Note: the PDK is modified. The flow below ran on ASAP7 with modified .lib files, in which the cells' delays, pin capacitances and power were randomly rescaled. The results are therefore not those of the original ASAP7. The other PDK files (.lef, .gds, wire RC) are unchanged.

<file path="src/rtl/stream_demux_1_to_4_if.sv">
// Stream bundle for the 1:4 demux: one producer-side stream in,
// four consumer-side streams and their delivered-beat counters out.
interface stream_demux_1_to_4_if #(
    parameter int WIDTH   = 32,
    parameter int COUNT_W = 16
);
    logic [WIDTH-1:0]   i_data;
    logic [1:0]         i_sel;
    logic               i_valid;
    logic               o_ready;
    logic [WIDTH-1:0]   o_data0;
    logic [WIDTH-1:0]   o_data1;
    logic [WIDTH-1:0]   o_data2;
    logic [WIDTH-1:0]   o_data3;
    logic [3:0]         o_valid;
    logic [3:0]         i_ready;
    logic [COUNT_W-1:0] o_count0;
    logic [COUNT_W-1:0] o_count1;
    logic [COUNT_W-1:0] o_count2;
    logic [COUNT_W-1:0] o_count3;

    modport master (
        output i_data, i_sel, i_valid, i_ready,
        input  o_ready, o_valid,
        input  o_data0, o_data1, o_data2, o_data3,
        input  o_count0, o_count1, o_count2, o_count3
    );

    modport slave (
        input  i_data, i_sel, i_valid, i_ready,
        output o_ready, o_valid,
        output o_data0, o_data1, o_data2, o_data3,
        output o_count0, o_count1, o_count2, o_count3
    );
endinterface

</file>
<file path="src/rtl/stream_demux_1_to_4.sv">
// 1:4 valid/ready stream demux with a 2-entry FIFO and a
// wrapping delivered-beat counter on every output channel.
module stream_demux_1_to_4 #(
    parameter int WIDTH   = 32,
    parameter int COUNT_W = 16
) (
    input logic               i_clk,
    input logic               i_rst_n,
    stream_demux_1_to_4_if.slave bus
);
    logic [WIDTH-1:0]   head_q [4];
    logic [WIDTH-1:0]   head_d [4];
    logic [WIDTH-1:0]   tail_q [4];
    logic [WIDTH-1:0]   tail_d [4];
    logic [1:0]         fill_q [4];
    logic [1:0]         fill_d [4];
    logic [COUNT_W-1:0] cnt_q  [4];
    logic [COUNT_W-1:0] cnt_d  [4];
    logic [3:0]         full;
    logic [3:0]         push;
    logic [3:0]         pop;
    logic               ready;

    always_comb begin
        for (int k = 0; k < 4; k++) begin
            full[k] = (fill_q[k] == 2'd2);
        end
    end

    // Full check only: no same-cycle bypass when the channel is draining.
    assign ready = i_rst_n & ~full[bus.i_sel];
    assign bus.o_ready = ready;

    always_comb begin
        for (int k = 0; k < 4; k++) begin
            push[k] = bus.i_valid & ready & (bus.i_sel == 2'(k));
            pop[k]  = (fill_q[k] != 2'd0) & bus.i_ready[k];
        end
    end

    always_comb begin
        for (int k = 0; k < 4; k++) begin
            head_d[k] = head_q[k];
            tail_d[k] = tail_q[k];
            fill_d[k] = fill_q[k];
            cnt_d[k]  = cnt_q[k];
            unique case ({push[k], pop[k]})
                2'b10: begin
                    if (fill_q[k] == 2'd0) begin
                        head_d[k] = bus.i_data;
                        fill_d[k] = 2'd1;
                    end else begin
                        tail_d[k] = bus.i_data;
                        fill_d[k] = 2'd2;
                    end
                end
                2'b01: begin
                    // Head keeps its value when the FIFO drains empty.
                    if (fill_q[k] == 2'd2) begin
                        head_d[k] = tail_q[k];
                    end
                    fill_d[k] = fill_q[k] - 2'd1;
                    cnt_d[k]  = cnt_q[k] + 1'b1;
                end
                2'b11: begin
                    head_d[k] = bus.i_data;
                    cnt_d[k]  = cnt_q[k] + 1'b1;
                end
                default: ;
            endcase
        end
    end

    always_ff @(posedge i_clk) begin
        if (!i_rst_n) begin
            for (int k = 0; k < 4; k++) begin
                head_q[k] <= '0;
                tail_q[k] <= '0;
                fill_q[k] <= 2'd0;
                cnt_q[k]  <= '0;
            end
        end else begin
            for (int k = 0; k < 4; k++) begin
                head_q[k] <= head_d[k];
                tail_q[k] <= tail_d[k];
                fill_q[k] <= fill_d[k];
                cnt_q[k]  <= cnt_d[k];
            end
        end
    end

    always_comb begin
        for (int k = 0; k < 4; k++) begin
            bus.o_valid[k] = (fill_q[k] != 2'd0);
        end
    end

    assign bus.o_data0  = head_q[0];
    assign bus.o_data1  = head_q[1];
    assign bus.o_data2  = head_q[2];
    assign bus.o_data3  = head_q[3];
    assign bus.o_count0 = cnt_q[0];
    assign bus.o_count1 = cnt_q[1];
    assign bus.o_count2 = cnt_q[2];
    assign bus.o_count3 = cnt_q[3];
endmodule

</file>
<file path="src/flat_wrapper.sv">
// flat-port wrapper written by rule: the top's interface ports become plain ports
module stream_demux_1_to_4_flat 
#(
    parameter int WIDTH   = 32,
    parameter int COUNT_W = 16
)
  (i_clk, i_rst_n, bus_i_data, bus_i_sel, bus_i_valid, bus_i_ready, bus_o_ready, bus_o_valid, bus_o_data0, bus_o_data1, bus_o_data2, bus_o_data3, bus_o_count0, bus_o_count1, bus_o_count2, bus_o_count3);
  stream_demux_1_to_4_if #(.WIDTH(WIDTH), .COUNT_W(COUNT_W)) bus_i ();
  input logic i_clk;
  input logic i_rst_n;
  input wire logic [$bits(bus_i.i_data)-1:0] bus_i_data;
  input wire logic [$bits(bus_i.i_sel)-1:0] bus_i_sel;
  input wire logic [$bits(bus_i.i_valid)-1:0] bus_i_valid;
  input wire logic [$bits(bus_i.i_ready)-1:0] bus_i_ready;
  output wire logic [$bits(bus_i.o_ready)-1:0] bus_o_ready;
  output wire logic [$bits(bus_i.o_valid)-1:0] bus_o_valid;
  output wire logic [$bits(bus_i.o_data0)-1:0] bus_o_data0;
  output wire logic [$bits(bus_i.o_data1)-1:0] bus_o_data1;
  output wire logic [$bits(bus_i.o_data2)-1:0] bus_o_data2;
  output wire logic [$bits(bus_i.o_data3)-1:0] bus_o_data3;
  output wire logic [$bits(bus_i.o_count0)-1:0] bus_o_count0;
  output wire logic [$bits(bus_i.o_count1)-1:0] bus_o_count1;
  output wire logic [$bits(bus_i.o_count2)-1:0] bus_o_count2;
  output wire logic [$bits(bus_i.o_count3)-1:0] bus_o_count3;
  assign bus_i.i_data = bus_i_data;
  assign bus_i.i_sel = bus_i_sel;
  assign bus_i.i_valid = bus_i_valid;
  assign bus_i.i_ready = bus_i_ready;
  assign bus_o_ready = bus_i.o_ready;
  assign bus_o_valid = bus_i.o_valid;
  assign bus_o_data0 = bus_i.o_data0;
  assign bus_o_data1 = bus_i.o_data1;
  assign bus_o_data2 = bus_i.o_data2;
  assign bus_o_data3 = bus_i.o_data3;
  assign bus_o_count0 = bus_i.o_count0;
  assign bus_o_count1 = bus_i.o_count1;
  assign bus_o_count2 = bus_i.o_count2;
  assign bus_o_count3 = bus_i.o_count3;
  stream_demux_1_to_4 #(.WIDTH(WIDTH), .COUNT_W(COUNT_W)) u_core (.i_clk(i_clk), .i_rst_n(i_rst_n), .bus(bus_i));
endmodule
</file>
<file path="config.mk">
export PLATFORM = asap7
export DESIGN_NAME = stream_demux_1_to_4_flat
export DESIGN_NICKNAME = d
export VERILOG_FILES = /design/src/rtl/stream_demux_1_to_4_if.sv /design/src/rtl/stream_demux_1_to_4.sv /design/src/flat_wrapper.sv
export SDC_FILE = /design/constraint.sdc
export NUM_CORES = 1
export LEC_CHECK = 0
export BUFFER_PORTS_ARGS = -buffer_cell BUFx2_ASAP7_75t_R
export CORE_MARGIN = 1
export CORE_UTILIZATION = 45
export CORNER = TC
export CTS_CLUSTER_DIAMETER = 40
export DETAILED_ROUTE_END_ITERATION = 10
export PLACE_DENSITY = 0.64
export SLEW_MARGIN = 20
export SYNTH_ARGS = -nofsm -noshare
export SYNTH_HDL_FRONTEND = slang
export SYNTH_SLANG_ARGS = --single-unit
export TC_NLDM_LIB_FILES = /design/modified/asap7sc7p5t_AO_RVT_TT_nldm_211120.lib /design/modified/asap7sc7p5t_INVBUF_RVT_TT_nldm_220122.lib /design/modified/asap7sc7p5t_OA_RVT_TT_nldm_211120.lib /design/modified/asap7sc7p5t_SIMPLE_RVT_TT_nldm_211120.lib /design/modified/asap7sc7p5t_SEQ_RVT_TT_nldm_220123.lib
</file>
<file path="constraint.sdc">
# times in ps, capacitances in fF
create_clock -name i_clk -period 804 [get_ports i_clk]
set_input_delay 120.6 -clock i_clk [delete_from_list [all_inputs] [get_ports i_clk]]
set_output_delay 120.6 -clock i_clk [all_outputs]
set_load 1 [all_outputs]
</file>
<file path="asap7_excerpts/config.mk">
# From asap7/config.mk (excerpt)
# A value set with ?= is a default, which the design's own settings replace.
export DONT_USE_CELLS          = *x1p*_ASAP7* *xp*_ASAP7*
export DONT_USE_CELLS          += SDF* ICG*
export MIN_ROUTING_LAYER       ?= M2
export MIN_CLK_ROUTING_LAYER   ?= M4
export MAX_ROUTING_LAYER       ?= M7
</file>
<file path="asap7_excerpts/tech.lef">
# From asap7/lef/asap7_tech_1x_201209.lef (excerpt)
LAYER M1
  TYPE ROUTING ;
  DIRECTION VERTICAL ;
  PITCH 0.036 ;
  WIDTH 0.018 ;
END M1
LAYER M2
  TYPE ROUTING ;
  DIRECTION HORIZONTAL ;
  WIDTH 0.018 ;
  PITCH 0.045 0.036 ;
END M2
LAYER M3
  TYPE ROUTING ;
  DIRECTION VERTICAL ;
  PITCH 0.036 ;
  WIDTH 0.018 ;
END M3
LAYER M4
  TYPE ROUTING ;
  DIRECTION HORIZONTAL ;
  PITCH 0.048 ;
  WIDTH 0.024 ;
END M4
LAYER M5
  TYPE ROUTING ;
  DIRECTION VERTICAL ;
  PITCH 0.048 ;
  WIDTH 0.024 ;
END M5
LAYER M6
  TYPE ROUTING ;
  DIRECTION HORIZONTAL ;
  PITCH 0.064 ;
  WIDTH 0.032 ;
END M6
LAYER M7
  TYPE ROUTING ;
  DIRECTION VERTICAL ;
  PITCH 0.064 ;
  WIDTH 0.032 ;
  TYPE ROUTING ;
  DIRECTION VERTICAL ;
END M7
# From asap7/lef/asap7sc7p5t_28_R_1x_220121a.lef (excerpt)
SITE asap7sc7p5t
  CLASS CORE ;
  SIZE 0.054 BY 0.270 ;
END asap7sc7p5t
</file>
<file path="asap7_excerpts/setRC.tcl">
# From asap7/setRC.tcl (excerpt)
# Resistance in kohm and capacitance in fF, per um of wire. Final timing uses extracted values instead.
set_layer_rc -layer M2 -resistance 4.62311E-02 -capacitance 1.84542E-01
set_layer_rc -layer M3 -resistance 3.63251E-02 -capacitance 1.53955E-01
set_layer_rc -layer M4 -resistance 2.03083E-02 -capacitance 1.89434E-01
set_layer_rc -layer M5 -resistance 1.93005E-02 -capacitance 1.71593E-01
set_layer_rc -layer M6 -resistance 1.18619E-02 -capacitance 1.76146E-01
set_layer_rc -layer M7 -resistance 1.25311E-02 -capacitance 1.47030E-01
set_wire_rc -signal -resistance 3.23151E-02 -capacitance 1.73323E-01
set_wire_rc -clock -resistance 5.13971E-02 -capacitance 1.44549E-01
</file>
<file path="asap7_excerpts/modified/cells.lib">
/* Modified .lib (not the original ASAP7 values) */
/* Excerpt of the modified library that the flow read. Cells: for some kinds of gate, the type with
   the most instances after synthesis of run 1. Some cells of the worst setup path after layout of
   run 1 are included. Delay tables are given for some arcs of that path, cut to the rows and
   columns near its slews and loads. Of an arc's conditions, only those that set its delay on the
   path are kept. Further tables are examples, with their first few index points only. All files
   have the units and conditions of the first. Other cells, attributes and tables are omitted. */
/* /design/modified/asap7sc7p5t_AO_RVT_TT_nldm_211120.lib (modified) */
library (asap7sc7p5t_AO_RVT_TT_nldm_211120) {
  delay_model : table_lookup;
  capacitive_load_unit (1,ff);
  leakage_power_unit : "1pW";
  time_unit : "1ps";
  voltage_unit : "1V";
  input_threshold_pct_fall : 50;
  input_threshold_pct_rise : 50;
  nom_voltage : 0.7;
  output_threshold_pct_fall : 50;
  output_threshold_pct_rise : 50;
  slew_lower_threshold_pct_fall : 10;
  slew_lower_threshold_pct_rise : 10;
  slew_upper_threshold_pct_fall : 90;
  slew_upper_threshold_pct_rise : 90;
  lu_table_template (delay_template_7x7_x1) {
    variable_1 : input_net_transition;
    variable_2 : total_output_net_capacitance;
  }
  cell (AO21x1_ASAP7_75t_R) {
    area : 0.08748;
    pin (Y) {
      direction : output;
      function : "(A1 * A2) + (B)";
      max_capacitance : 46.08;
      timing () {
        related_pin : "A1";
        timing_sense : positive_unate;
        timing_type : combinational;
        cell_fall (delay_template_7x7_x1) {
          index_1 ("10, 20, 40");
          index_2 ("0.72, 1.44");
          values ( \
            "22.6503, 25.9049", \
            "26.1372, 29.3792", \
            "32.014, 35.3664" \
          );
        }
      }
    }
    pin (A1) {
      direction : input;
      capacitance : 0.700592;
    }
    pin (A2) {
      direction : input;
      capacitance : 0.718225;
    }
    pin (B) {
      direction : input;
      capacitance : 0.719129;
    }
  }
  cell (AO32x1_ASAP7_75t_R) {
    area : 0.11664;
    leakage_power () {
      value : 220.054;
    }
    pin (Y) {
      direction : output;
      function : "(A1 * A2 * A3) + (B1 * B2)";
      max_capacitance : 46.08;
    }
    pin (A1) {
      direction : input;
      capacitance : 0.633023;
    }
    pin (A2) {
      direction : input;
      capacitance : 0.525259;
    }
    pin (A3) {
      direction : input;
      capacitance : 0.586312;
    }
    pin (B1) {
      direction : input;
      capacitance : 0.558244;
    }
    pin (B2) {
      direction : input;
      capacitance : 0.505428;
    }
  }
}
/* /design/modified/asap7sc7p5t_INVBUF_RVT_TT_nldm_220122.lib (modified) */
library (asap7sc7p5t_INVBUF_RVT_TT_nldm_211120) {
  lu_table_template (delay_template_7x7_x1) {
    variable_1 : input_net_transition;
    variable_2 : total_output_net_capacitance;
  }
  cell (BUFx2_ASAP7_75t_R) {
    area : 0.0729;
    leakage_power () {
      value : 180.082;
    }
    pin (Y) {
      direction : output;
      function : "A";
      max_capacitance : 92.16;
      timing () {
        related_pin : "A";
        timing_sense : positive_unate;
        timing_type : combinational;
        cell_fall (delay_template_7x7_x1) {
          index_1 ("20, 40");
          index_2 ("1.44, 2.88, 5.76");
          values ( \
            "28.3628, 31.9147, 38.0984", \
            "36.0228, 39.7717, 46.0598" \
          );
        }
      }
    }
    pin (A) {
      direction : input;
      capacitance : 0.747991;
    }
  }
  cell (INVx1_ASAP7_75t_R) {
    area : 0.04374;
    leakage_power () {
      value : 119.2;
    }
    pin (Y) {
      direction : output;
      function : "!A";
      max_capacitance : 46.08;
      timing () {
        related_pin : "A";
        timing_sense : negative_unate;
        timing_type : combinational;
        cell_fall (delay_template_7x7_x1) {
          index_1 ("20, 40, 80");
          index_2 ("1.44, 2.88, 5.76");
          values ( \
            "14.043, 19.3218, 29.0818", \
            "18.7137, 25.8124, 36.8015", \
            "24.9038, 34.8564, 49.4996" \
          );
        }
      }
    }
    pin (A) {
      direction : input;
      capacitance : 0.657124;
    }
  }
}
/* /design/modified/asap7sc7p5t_OA_RVT_TT_nldm_211120.lib (modified) */
library (asap7sc7p5t_OA_RVT_TT_nldm_211120) {
  lu_table_template (delay_template_7x7_x1) {
    variable_1 : input_net_transition;
    variable_2 : total_output_net_capacitance;
  }
  power_lut_template (power_template_7x7_x1) {
    variable_1 : input_transition_time;
    variable_2 : total_output_net_capacitance;
  }
  cell (OA211x2_ASAP7_75t_R) {
    area : 0.11664;
    leakage_power () {
      value : 350.166;
    }
    pin (Y) {
      direction : output;
      function : "(A1 * B * C) + (A2 * B * C)";
      max_capacitance : 92.16;
      timing () {
        related_pin : "B";
        timing_sense : positive_unate;
        timing_type : combinational;
        when : "(A1 * A2 * C)";
        cell_fall (delay_template_7x7_x1) {
          index_1 ("5, 10, 20");
          index_2 ("1.44, 2.88");
          values ( \
            "47.0206, 52.3928", \
            "49.3594, 54.7767", \
            "53.782, 59.1731" \
          );
        }
      }
      internal_power () {
        related_pin : "C";
        when : "(!A1 * A2 * B)";
        rise_power (power_template_7x7_x1) {
          index_1 ("5, 10, 20");
          index_2 ("1.44, 2.88, 5.76");
          values ( \
            "0.297395, 0.307164, 0.319645", \
            "0.29428, 0.304269, 0.317607", \
            "0.292062, 0.301284, 0.313821" \
          );
        }
      }
    }
    pin (A1) {
      direction : input;
      capacitance : 0.629639;
    }
    pin (A2) {
      direction : input;
      capacitance : 0.666811;
    }
    pin (B) {
      direction : input;
      capacitance : 0.508017;
    }
    pin (C) {
      direction : input;
      capacitance : 0.521746;
    }
  }
}
/* /design/modified/asap7sc7p5t_SIMPLE_RVT_TT_nldm_211120.lib (modified) */
library (asap7sc7p5t_SIMPLE_RVT_TT_nldm_211120) {
  lu_table_template (delay_template_7x7_x1) {
    variable_1 : input_net_transition;
    variable_2 : total_output_net_capacitance;
  }
  power_lut_template (power_template_7x7_x1) {
    variable_1 : input_transition_time;
    variable_2 : total_output_net_capacitance;
  }
  cell (AND3x1_ASAP7_75t_R) {
    area : 0.08748;
    leakage_power () {
      value : 205.55;
    }
    pin (Y) {
      direction : output;
      function : "(A * B * C)";
      max_capacitance : 46.08;
      timing () {
        related_pin : "A";
        timing_sense : positive_unate;
        timing_type : combinational;
        cell_rise (delay_template_7x7_x1) {
          index_1 ("5, 10");
          index_2 ("0.72, 1.44, 2.88");
          values ( \
            "19.0558, 22.3465, 27.9742", \
            "20.1831, 23.515, 29.078" \
          );
        }
      }
    }
    pin (A) {
      direction : input;
      capacitance : 0.619243;
    }
    pin (B) {
      direction : input;
      capacitance : 0.580666;
    }
    pin (C) {
      direction : input;
      capacitance : 0.579904;
    }
  }
  cell (NAND2x1_ASAP7_75t_R) {
    area : 0.08748;
    leakage_power () {
      value : 196.156;
    }
    pin (Y) {
      direction : output;
      function : "(!A) + (!B)";
      max_capacitance : 46.08;
      timing () {
        related_pin : "A";
        timing_sense : negative_unate;
        timing_type : combinational;
        cell_rise (delay_template_7x7_x1) {
          index_1 ("5, 10");
          index_2 ("0.72, 1.44");
          values ( \
            "12.0374, 15.4759", \
            "14.0273, 17.5786" \
          );
        }
      }
      internal_power () {
        related_pin : "B";
        rise_power (power_template_7x7_x1) {
          index_1 ("5, 10, 20");
          index_2 ("0.72, 1.44");
          values ( \
            "0.211346, 0.219753", \
            "0.203031, 0.209618", \
            "0.194806, 0.199818" \
          );
        }
      }
    }
    pin (A) {
      direction : input;
      capacitance : 0.950576;
    }
    pin (B) {
      direction : input;
      capacitance : 0.950718;
    }
  }
  cell (NOR2x1_ASAP7_75t_R) {
    area : 0.08748;
    leakage_power () {
      value : 164.126;
    }
    pin (Y) {
      direction : output;
      function : "(!A * !B)";
      max_capacitance : 46.08;
      timing () {
        related_pin : "A";
        timing_sense : negative_unate;
        timing_type : combinational;
        cell_rise (delay_template_7x7_x1) {
          index_1 ("5, 10");
          index_2 ("0.72, 1.44");
          values ( \
            "10.4457, 13.6034", \
            "12.138, 15.3206" \
          );
        }
      }
    }
    pin (A) {
      direction : input;
      capacitance : 1.42193;
    }
    pin (B) {
      direction : input;
      capacitance : 1.4444;
    }
  }
  cell (OR2x2_ASAP7_75t_R) {
    area : 0.08748;
    leakage_power () {
      value : 163.703;
    }
    pin (Y) {
      direction : output;
      function : "(A) + (B)";
      max_capacitance : 92.16;
    }
    pin (A) {
      direction : input;
      capacitance : 0.668866;
    }
    pin (B) {
      direction : input;
      capacitance : 0.687408;
    }
  }
  cell (OR3x1_ASAP7_75t_R) {
    area : 0.08748;
    pin (Y) {
      direction : output;
      function : "(A) + (B) + (C)";
      max_capacitance : 46.08;
      timing () {
        related_pin : "B";
        timing_sense : positive_unate;
        timing_type : combinational;
        cell_fall (delay_template_7x7_x1) {
          index_1 ("20, 40, 80");
          index_2 ("0.72, 1.44");
          values ( \
            "41.4946, 46.3013", \
            "47.4982, 52.3634", \
            "56.5361, 61.6496" \
          );
        }
      }
    }
    pin (A) {
      direction : input;
      capacitance : 0.780792;
    }
    pin (B) {
      direction : input;
      capacitance : 0.730042;
    }
    pin (C) {
      direction : input;
      capacitance : 0.730419;
    }
  }
  cell (XNOR2x2_ASAP7_75t_R) {
    area : 0.16038;
    leakage_power () {
      value : 496.728;
    }
    pin (Y) {
      direction : output;
      function : "(A * B) + (!A * !B)";
      max_capacitance : 92.16;
      timing () {
        related_pin : "A";
        timing_sense : positive_unate;
        timing_type : combinational;
        when : "B";
        cell_rise (delay_template_7x7_x1) {
          index_1 ("5, 10");
          index_2 ("1.44, 2.88");
          values ( \
            "20.5566, 24.0258", \
            "21.6404, 25.1092" \
          );
        }
      }
    }
    pin (A) {
      direction : input;
      capacitance : 1.40062;
    }
    pin (B) {
      direction : input;
      capacitance : 1.3541;
    }
  }
}
/* /design/modified/asap7sc7p5t_SEQ_RVT_TT_nldm_220123.lib (modified) */
library (asap7sc7p5t_SEQ_RVT_TT_nldm_220123) {
  lu_table_template (delay_template_7x7) {
    variable_1 : input_net_transition;
    variable_2 : total_output_net_capacitance;
  }
  power_lut_template (passive_power_template_7x1) {
    variable_1 : input_transition_time;
  }
  cell (DFFHQNx1_ASAP7_75t_R) {
    area : 0.2916;
    leakage_power () {
      value : 342.308;
    }
    pin (QN) {
      direction : output;
      function : "IQN";
      max_capacitance : 46.08;
      timing () {
        related_pin : "CLK";
        timing_sense : non_unate;
        timing_type : rising_edge;
        cell_rise (delay_template_7x7) {
          index_1 ("10, 20, 40, 80");
          index_2 ("2.88, 5.76, 11.52");
          values ( \
            "80.4704, 97.901, 128.863", \
            "84.7394, 102.171, 133.133", \
            "91.8248, 109.251, 140.23", \
            "101.562, 118.994, 149.966" \
          );
        }
      }
    }
    pin (CLK) {
      direction : input;
      capacitance : 0.602915;
      internal_power () {
        when : "(!D * !QN)";
        fall_power (passive_power_template_7x1) {
          index_1 ("5, 10");
          values ( \
            "0.487761, 0.484844" \
          );
        }
      }
    }
    pin (D) {
      direction : input;
      capacitance : 0.709704;
    }
    ff (IQN,IQNN) {
      clocked_on : "CLK";
      next_state : "!D";
    }
  }
}
</file>
The following results are with the modified .lib, not the original.
# == Word level (Yosys, flattened, before mapping) ==
# Memories as Yosys holds them, arrays and structs flattened.
# Index checks and enable logic that the tools add are counted.
# op_classes
n_addsub,8
n_lt_le_gt_ge,1
eq_ne,19
mux,52
n_bitwise,27
n_reduce_logical,13
# op_table
operator,n
$mux W32,24
$pmux W32 S3,4
$mux W16,8
$add A16 B1 Y16 const B,4
$eq A2 B2 Y1 const B,14
$mux W2,8
$or A1 B1 Y1,16
$pmux W2 S2,4
$and A1 B1 Y1,10
$eq A2 B1 Y1 const B,5
$logic_not A2 Y1,5
$reduce_bool A2 Y1,4
$reduce_or A2 Y1,4
$sub A2 B1 Y2 const B,4
$lt A2 B3 Y1 const B,1
$mux W1,3
$bmux W1 S2,1
$not A1 Y1,1
# word_totals
reg_bits,0
mem_bits_rw,328
in_bits,41
out_inout_bits,197
mem_count,4
# memory_table
name,depth,word_bits,rd,rd_ports_with_merged_regs,write_ports,line,rtl
u_core.head_q,4,32,4,0,4,stream_demux_1_to_4.sv:11,logic [WIDTH-1:0] head_q [4];
u_core.tail_q,4,32,4,0,4,stream_demux_1_to_4.sv:13,logic [WIDTH-1:0] tail_q [4];
u_core.cnt_q,4,16,4,0,4,stream_demux_1_to_4.sv:17,logic [COUNT_W-1:0] cnt_q [4];
u_core.fill_q,4,2,4,0,4,stream_demux_1_to_4.sv:15,logic [1:0] fill_q [4];

# == Depth between registers and ports, before layout ==
# Gate-level depths: netlist of run 1.
# depth
word_depth,11
depth_mapped,7
depth_no_buf,6

# == Least setup slack after synthesis of run 1 ==
# No wires, ideal clock.
# synth_path
kind,in2reg
startpoint,in bus_i_ready[2]
endpoint,mem u_core.cnt_q[2][12]
setup_ps,26.6
arrival_time_ps,401.6
setup_slack_ps,375.9
stages,7
path_buffers,2
cell_sequence,BUFx2 -> INVx1 -> OR5x1 -> BUFx2 -> OR4x1 -> OAI21x1 -> AND3x1
# synth_rtl
item,line,rtl
"start, declared",flat_wrapper.sv:14,input wire logic [$bits(bus_i.i_ready)-1:0] bus_i_ready;
"end, declared",stream_demux_1_to_4.sv:17,

# == Cells and area after synthesis of run 1, for the excerpt's cell types ==
# synth_cell_usage
cell_type,n,area_um2
DFFHQNx1,328,95.645
NAND2x1,292,25.544
INVx1,213,9.317
OR2x2,143,12.510
OA211x2,135,15.746
AO32x1,128,14.930
BUFx2,93,6.780
AND3x1,51,4.461
OR3x1,37,3.237
XNOR2x2,19,3.047
AO21x1,17,1.487
NOR2x1,4,0.350
other types (17),110,11.766
all cells,1570,204.820

# == Cell delays on the worst setup path of the routed design of run 1 ==
# With extracted wires. A load is pins plus wire; the timer also models wire resistance, so a delay can differ from the table's value at that load.
# layout_path_start
kind,reg2out
launch_clk_at_ps,116.2
# layout_arcs
cell_type,pins,edges,input_wire_delay_ps,in_slew_ps,fanout,load_fF,cell_delay_ps
DFFHQNx1,CLK->QN,rise->rise,0.0,27.9,5,4.56,97.5
INVx1,A->Y,rise->fall,0.4,69.3,4,3.38,34.7
OR3x1,B->Y,fall->fall,0.2,40.9,1,0.82,48.4
AO21x1,A1->Y,fall->fall,0.1,18.6,1,0.61,25.1
OA211x2,B->Y,fall->fall,0.0,9.8,1,1.02,47.7
BUFx2,A->Y,fall->fall,0.1,21.8,1,2.23,30.9
# layout_path_end
arrival_time_ps,401.6
t_required_ps,683.4
setup_slack_ps,281.8

The following results are with the modified .lib, not the original.
==> run summary, run 1 <==
* DR WL/cell: 2.36 um
* Post-CTS Repair Setup Buffers: 0
* commonest cells after routing, fill and taps aside: DFFHQNx1_ASAP7_75t_R, NAND2x1_ASAP7_75t_R, BUFx2_ASAP7_75t_R, INVx1_ASAP7_75t_R, OR2x2_ASAP7_75t_R
* most common cell after layout, fill and taps aside: DFFHQNx1_ASAP7_75t_R
* required time at the endpoint of the critical path: 683 ps
* count of pins over their slew limit: 0
* FMAX: 1920 MHz
* number of vias after detailed routing: 14300
* clock period minus final worst setup slack: 522 ps
* Post-Synthesis Cell Area: 205 sq um
* final layout net count: 1781
* weighted congestion at the end of routability-driven global placement: 0.537
* number of instances in the synthesized netlist: 1570
* layout-stage area growth over the synthesis result: 10.8%
* global routing usage summed across all routing layers: 9.72%
* Post-Syn Nets: 1611
* hold_buf cts: 0
* post-route DRC violation count: 0
* wire length of the first global-routing pass: 6860 um
* average size of a mapped cell: 0.130 sq um
* Main synth FF type: DFFHQNx1_ASAP7_75t_R
* actual slew at the worst max-slew pin: 250 ps
* number of buffers on the longest clock path: 3
* via density per instance: 7.51
* Clock Root Buffer: BUFx8_ASAP7_75t_R
* CTS Sinks: 328
* vias in the first global route: 12900
* total gr overflow: 0
* post-layout total power: 0.882 mW
* floorplan die area: 544 sq um
* post-detailed-placement half-perimeter wirelength: 3020 um
* worst setup skew after layout: 14.5 ps
* fraction of layout cells with a size suffix above 1: 34.9%
* width of the die: 23.3 um
* path category of the worst min-delay check: input pin to flop
* area of the core: 448 sq um
* Arr. time, crit path: 402 ps
* Pre-Repair DR Iteration Count: 4
* largest stage delay on the critical path: 98 ps
* TritonCTS clock tree: done
* status: complete, no violations
* Worst VDD drop: 0.00276 V
* Starting Density: 45.7%
* Max FO, Critical Path: 5
* post-synthesis cell type count: 29
* category of the worst setup path launch point: flop
* Max transition margin: 21.8%
* number of buffer and inverter stages on the critical path: 2
* total of warnings raised by yosys: 1
* Hold Violations, Final: 0
* FP Rows: 78
* proportion of synthesized flip-flops having asynchronous set or reset: 0%
* fin crit share: 64.9%
* clock latency reported for the late side of the worst-skew pair: 116 ps
* antenna diode count: 0
* worst-path cell chain: INVx1 > OR3x1 > AO21x1 > OA211x2 > BUFx2
* DRC marker count from the first detailed-route iteration: 347
* WL final: 4500 um
* final setup violation count: 0
* Cell Pwr Density: 3890 mW/mm^2
* endpoint type of the worst setup path: primary output
* clock buffer count from CTS: 16
* delay-heaviest family, CP: flip-flops
* Static Leak: 379 nW
* post-route antenna net violation count: 0
* setup repair after global routing missed its margin: no
* maximum number of pins on one net before global-route repair: 71
* number of buffer cells added on primary ports: 237
* max capacitance violation total: 0
* multi-input combinational cell area: 91.8 sq um
* register area: 95.6 sq um
* portion of the post-synthesis area used by sequential elements: 46.7%
* vertical extent of the die: 23.3 um
* critical path type: flop to primary output
* clock edge transition at the registers on the reported setup and hold paths: 28 ps
* post-route setup TNS: 0 ps
* synthesis-stage register bit count: 328
* number of instances resized during post-cts repair: 0
* count of boundary I/O pins: 238
* slowest stage cell, crit path: DFFHQNx1_ASAP7_75t_R
* number of H-tree levels: 1
* fillers: 2291
## cell type report
cell class                 count  area share [%]
sequential                   328            42.1
multi-input combinational    924            40.5
clock inverter                10           0.341
tap                          156            2.00
clock buffer                  18            2.29
timing repair buffer         257            8.66
inverter                     213            4.11
## sequential cells by signal, indices dropped and copies added, names as in the netlist
signal	count
u_core.head_q	128
u_core.fill_q	8
u_core.tail_q	128
u_core.cnt_q	64
## through the flow
step | hold WS (ps) | utilization (%) | setup WS [ps] | instance area [sq um] | instances
6_report | 48.7 | 50.6 | 282 | 227 | 1906
3_5_place_dp | 81.1 | 49.2 | 169 | 221 | 1876
5_1_grt | 42.9 | 50.6 | 266 | 227 | 1906
2_1_floorplan | 81.4 | - | 376 | 205 | 1570
4_1_cts | 44.6 | 50.5 | 278 | 226 | 1904
3_3_place_gp | 80.3 | 49.2 | 172 | 220 | 1874
## where the power goes
| part | switching [mW] | leakage, nW | internal, mW |
|---|---|---|---|
| clock | 0.197 | 12.0 | 0.199 |
| combinational | 0.0367 | 260 | 0.0323 |
| sequential | 0.00203 | 107 | 0.415 |
| total | 0.236 | 379 | 0.645 |
## per-layer routing
layer  global-route usage (%)  vias up  wire length [um]
M3                       19.0      705              2100
M7                          0        -                 0
M6                          0        0                 0
M1                          -     5607                 -
M5                       1.94        0               140
M4                       2.73      161               377
M2                       23.9     7838              1880
## synth_stat cells, types with 9 or more instances
| library cell | instances | area (sq um) |
|---|---|---|
| AND2x2_ASAP7_75t_R | 28 | 2.45 |
| BUFx2_ASAP7_75t_R | 93 | 6.78 |
| OAI21x1_ASAP7_75t_R | 19 | 2.22 |
| OR4x1_ASAP7_75t_R | 25 | 2.55 |
| DFFHQNx1_ASAP7_75t_R | 328 | 95.6 |
| AO32x1_ASAP7_75t_R | 128 | 14.9 |
| INVx1_ASAP7_75t_R | 213 | 9.32 |
| AOI21x1_ASAP7_75t_R | 9 | 1.05 |
| XNOR2x2_ASAP7_75t_R | 19 | 3.05 |
| NAND2x1_ASAP7_75t_R | 292 | 25.5 |
| OR3x1_ASAP7_75t_R | 37 | 3.24 |
| AND3x1_ASAP7_75t_R | 51 | 4.46 |
| AO21x1_ASAP7_75t_R | 17 | 1.49 |
| OA211x2_ASAP7_75t_R | 135 | 15.7 |
| OR2x2_ASAP7_75t_R | 143 | 12.5 |
## cells by family (layout without fill, tap and decap cells)
group,after synthesis,after routing,synth area share (%)
AND/OR/NAND/NOR,589,589,25.5
flip-flops,328,328,46.7
buffers and inverters,318,498,8.49
AO/OA/AOI/OAI,316,316,17.8
XOR/XNOR,19,19,1.49
## worst paths after layout
kind                                startpoint  slack, ps                                 to  cells past startpoint
max           u_core.fill_q[0][0]$_SDFFE_PN0P_        282                        bus_o_ready                      5
min                             bus_i_ready[1]         49    u_core.cnt_q[1][0]$_SDFFE_PN0P_                      3
max reg2reg   u_core.fill_q[2][1]$_SDFFE_PN0P_        309  u_core.head_q[0][67]$_SDFFE_PN0P_                      6
min reg2reg  u_core.head_q[0][48]$_SDFFE_PN0P_         80  u_core.head_q[0][48]$_SDFFE_PN0P_                      2
## worst min-delay path, delay by kind of cell
kind	cells	cell delay, ps
AOI/OAI and AO/OA	1	26
and+or+nand+nor	1	14
buffers and inverters	1	26
(Power assumes the default switching activity.)
==> run 2, diff against run 1 <==
==> constraint.sdc (replaced) <==
# times in ps, capacitances in fF
create_clock -name i_clk -period 510 [get_ports i_clk]
set_input_delay 76.5 -clock i_clk [delete_from_list [all_inputs] [get_ports i_clk]]
set_output_delay 76.5 -clock i_clk [all_outputs]
set_load 1 [all_outputs]
The following results are with the modified .lib, not the original.
==> run summary, run 2 (synthesis results as in run 1) <==
* Max FO, Critical Path: 5, unchanged
* number of vias after detailed routing: 14200, was 14300
* Post-Place Cells: 1888, was 1876
* final setup violation count: 0, unchanged
* final setup margin: 29.1 ps, was 282 ps
* total gr overflow: 0, unchanged
* Post-CTS Repair Setup Buffers: 0, unchanged
* endpoint of the lowest-slack register-to-register path: u_core.tail_q[0][31]$_SDFFE_PN0P_, was u_core.head_q[0][67]$_SDFFE_PN0P_
* register area: 95.6 sq um, unchanged
* clock latency reported for the late side of the worst-skew pair: 122 ps, was 116 ps
* max capacitance violation total: 0, unchanged
* multi-input combinational cell area: 91.8 sq um, unchanged
* Worst VDD drop: 0.00536 V, was 0.00276 V
* fillers: 2316, was 2291
* post-layout total power: 1.42 mW, was 0.882 mW
* Cell Pwr Density: 6190 mW/mm^2, was 3890 mW/mm^2
* category of the worst setup path launch point: flop, unchanged
* count of boundary I/O pins: 238, unchanged
* clock edge transition at the registers on the reported setup and hold paths: 28 ps, about the same
* area of the core: 448 sq um, unchanged
* post-route DRC violation count: 0, unchanged
* actual slew at the worst max-slew pin: 245 ps, was 250 ps
* R2R Setup Slk: 63 ps, was 309 ps
* setup slack at placement: 53.3 ps, was 169 ps
* M2 wire length: 1870 um, was 1880 um
* setup repair after global routing missed its margin: no, unchanged
* path category of the worst min-delay check: input pin to flop, unchanged
* status: complete, no violations, unchanged
* number of buffer cells added on primary ports: 237, unchanged
* count of pins over their slew limit: 0, unchanged
* vertical extent of the die: 23.3 um, unchanged
* worst setup skew after layout: 17.3 ps, was 14.5 ps
* commonest cells after routing, fill and taps aside: DFFHQNx1_ASAP7_75t_R, NAND2x1_ASAP7_75t_R, BUFx2_ASAP7_75t_R, INVx1_ASAP7_75t_R, OR2x2_ASAP7_75t_R, unchanged
* post-route setup TNS: 0 ps, unchanged
* worst hold endpoint: u_core.fill_q[3][1]$_SDFFE_PN0P_, was u_core.cnt_q[1][0]$_SDFFE_PN0P_
* final layout net count: 1793, was 1781
* global routing usage summed across all routing layers: 9.80%, was 9.72%
* DR WL M4: 391 um, was 377 um
* critical register-to-register path startpoint: u_core.fill_q[0][1]$_SDFFE_PN0P_, was u_core.fill_q[2][1]$_SDFFE_PN0P_
* layout-stage area growth over the synthesis result: 11.7%, was 10.8%
* Clock Root Buffer: BUFx8_ASAP7_75t_R, unchanged
* M3 Wirelength: 2130 um, was 2100 um
* vias in the first global route: 12800, was 12900
* FP Rows: 78, unchanged
* antenna diode count: 0, unchanged
* post-detailed-placement half-perimeter wirelength: 3110 um, was 3020 um
* weighted congestion at the end of routability-driven global placement: 0.541, was 0.537
* most common cell after layout, fill and taps aside: DFFHQNx1_ASAP7_75t_R, unchanged
* clock period minus final worst setup slack: 481 ps
* WL final: 4530 um, was 4500 um
* DR WL/cell: 2.36 um, about the same
* cells on worst reg2reg path: 6, unchanged
* top routing layer in use: M5, unchanged
* TritonCTS clock tree: done, unchanged
* wire length of the first global-routing pass: 6900 um, was 6860 um
* clock buffer count from CTS: 17, was 16
* via density per instance: 7.42, was 7.51
* floorplan die area: 544 sq um, unchanged
* DRC marker count from the first detailed-route iteration: 354, was 347
* Final Instance Count excl. Fillers: 1916, was 1906
* Min-Delay Path Depth: 3, unchanged
* leading registers by flop count: u_core.head_q: 128 flops, u_core.tail_q: 128 flops, u_core.cnt_q: 64 flops, unchanged
* Arr. time, crit path: 404 ps, was 402 ps
* Hold Violations, Final: 0, unchanged
* number of H-tree levels: 1, unchanged
* endpoint type of the worst setup path: primary output, unchanged
* Pre-Repair DR Iteration Count: 4, unchanged
* width of the die: 23.3 um, unchanged
* post-route antenna net violation count: 0, unchanged
* Starting Density: 45.7%, unchanged
* hold_buf cts: 1, was 0
* number of buffers on the longest clock path: 3, unchanged
* Max transition margin: 23.4%, was 21.8%
* required time at the endpoint of the critical path: 434 ps, was 683 ps
* CTS Sinks: 328, unchanged
* fin crit share: 94.3%
* number of instances resized during post-cts repair: 0, unchanged
* Static Leak: 384 nW, was 379 nW
* min-delay src: bus_i_ready[3], was bus_i_ready[1]
* critical path type: flop to primary output, unchanged
* fraction of layout cells with a size suffix above 1: 35.5%, was 34.9%
* maximum number of pins on one net before global-route repair: 107, was 71
* FMAX: 2080 MHz
run 2: cell types whose count changed in the layout (fill, tap and decap cells not counted), sizes merged:
cell	delta
CKINVDC	+1
INV	-3
BUF	+12
run 2: power breakdown:
part,switching [mW],internal (mW)
logic,0.0584,0.0526
registers,0.00322,0.654
clock network,0.322,0.326
run 2: metrics by stage:
step                hold slack, ps  util (%)  instance area (sq um)
floorplan                     81.4         -                    205
global placement              80.4      49.6                    222
CTS                           2.87      51.1                    229
detailed placement            80.7      49.6                    222
global route                  2.72      51.1                    229
finish                        5.44      51.1                    229
run 2: how the worst max path moves through the flow:
stage / cells past startpoint / to / startpoint
2_1_floorplan: 5 / u_core.cnt_q[3][10]$_SDFFE_PN0P_ / u_core.cnt_q[3][1]$_SDFFE_PN0P_
3_3_place_gp: 7 / u_core.head_q[0][82]$_SDFFE_PN0P_ / i_rst_n
3_5_place_dp: 7 / u_core.head_q[0][82]$_SDFFE_PN0P_ / i_rst_n
4_1_cts: 5 / bus_o_ready / u_core.fill_q[0][0]$_SDFFE_PN0P_
5_1_grt: 5 / bus_o_ready / u_core.fill_q[0][0]$_SDFFE_PN0P_
6_report: 5 / bus_o_ready / u_core.fill_q[0][0]$_SDFFE_PN0P_
run 2: critical path: stages, from the launching register on:
cell                  delay (ps)
DFFHQNx1_ASAP7_75t_R          97
INVx1_ASAP7_75t_R             34
OR3x1_ASAP7_75t_R             48
AO21x1_ASAP7_75t_R            25
OA211x2_ASAP7_75t_R           47
BUFx2_ASAP7_75t_R             29
run 2: final cells by class:
type	instances	area share (%)
Timing Repair Buffer	268	9.16
Sequential cell	328	41.8
Multi-Input combinational cell	924	40.1
Inverter	213	4.07
Tap cell	156	1.99
Clock buffer	19	2.34
Clock inverter	8	0.529
run 2: layer usage:
metal  vias up  global-route usage [%]
M1        5629                       -
M2        7779                    23.8
M3         657                    19.5
M4         154                    2.60
M5           0                    1.87
M6           0                       0
M7           -                       0
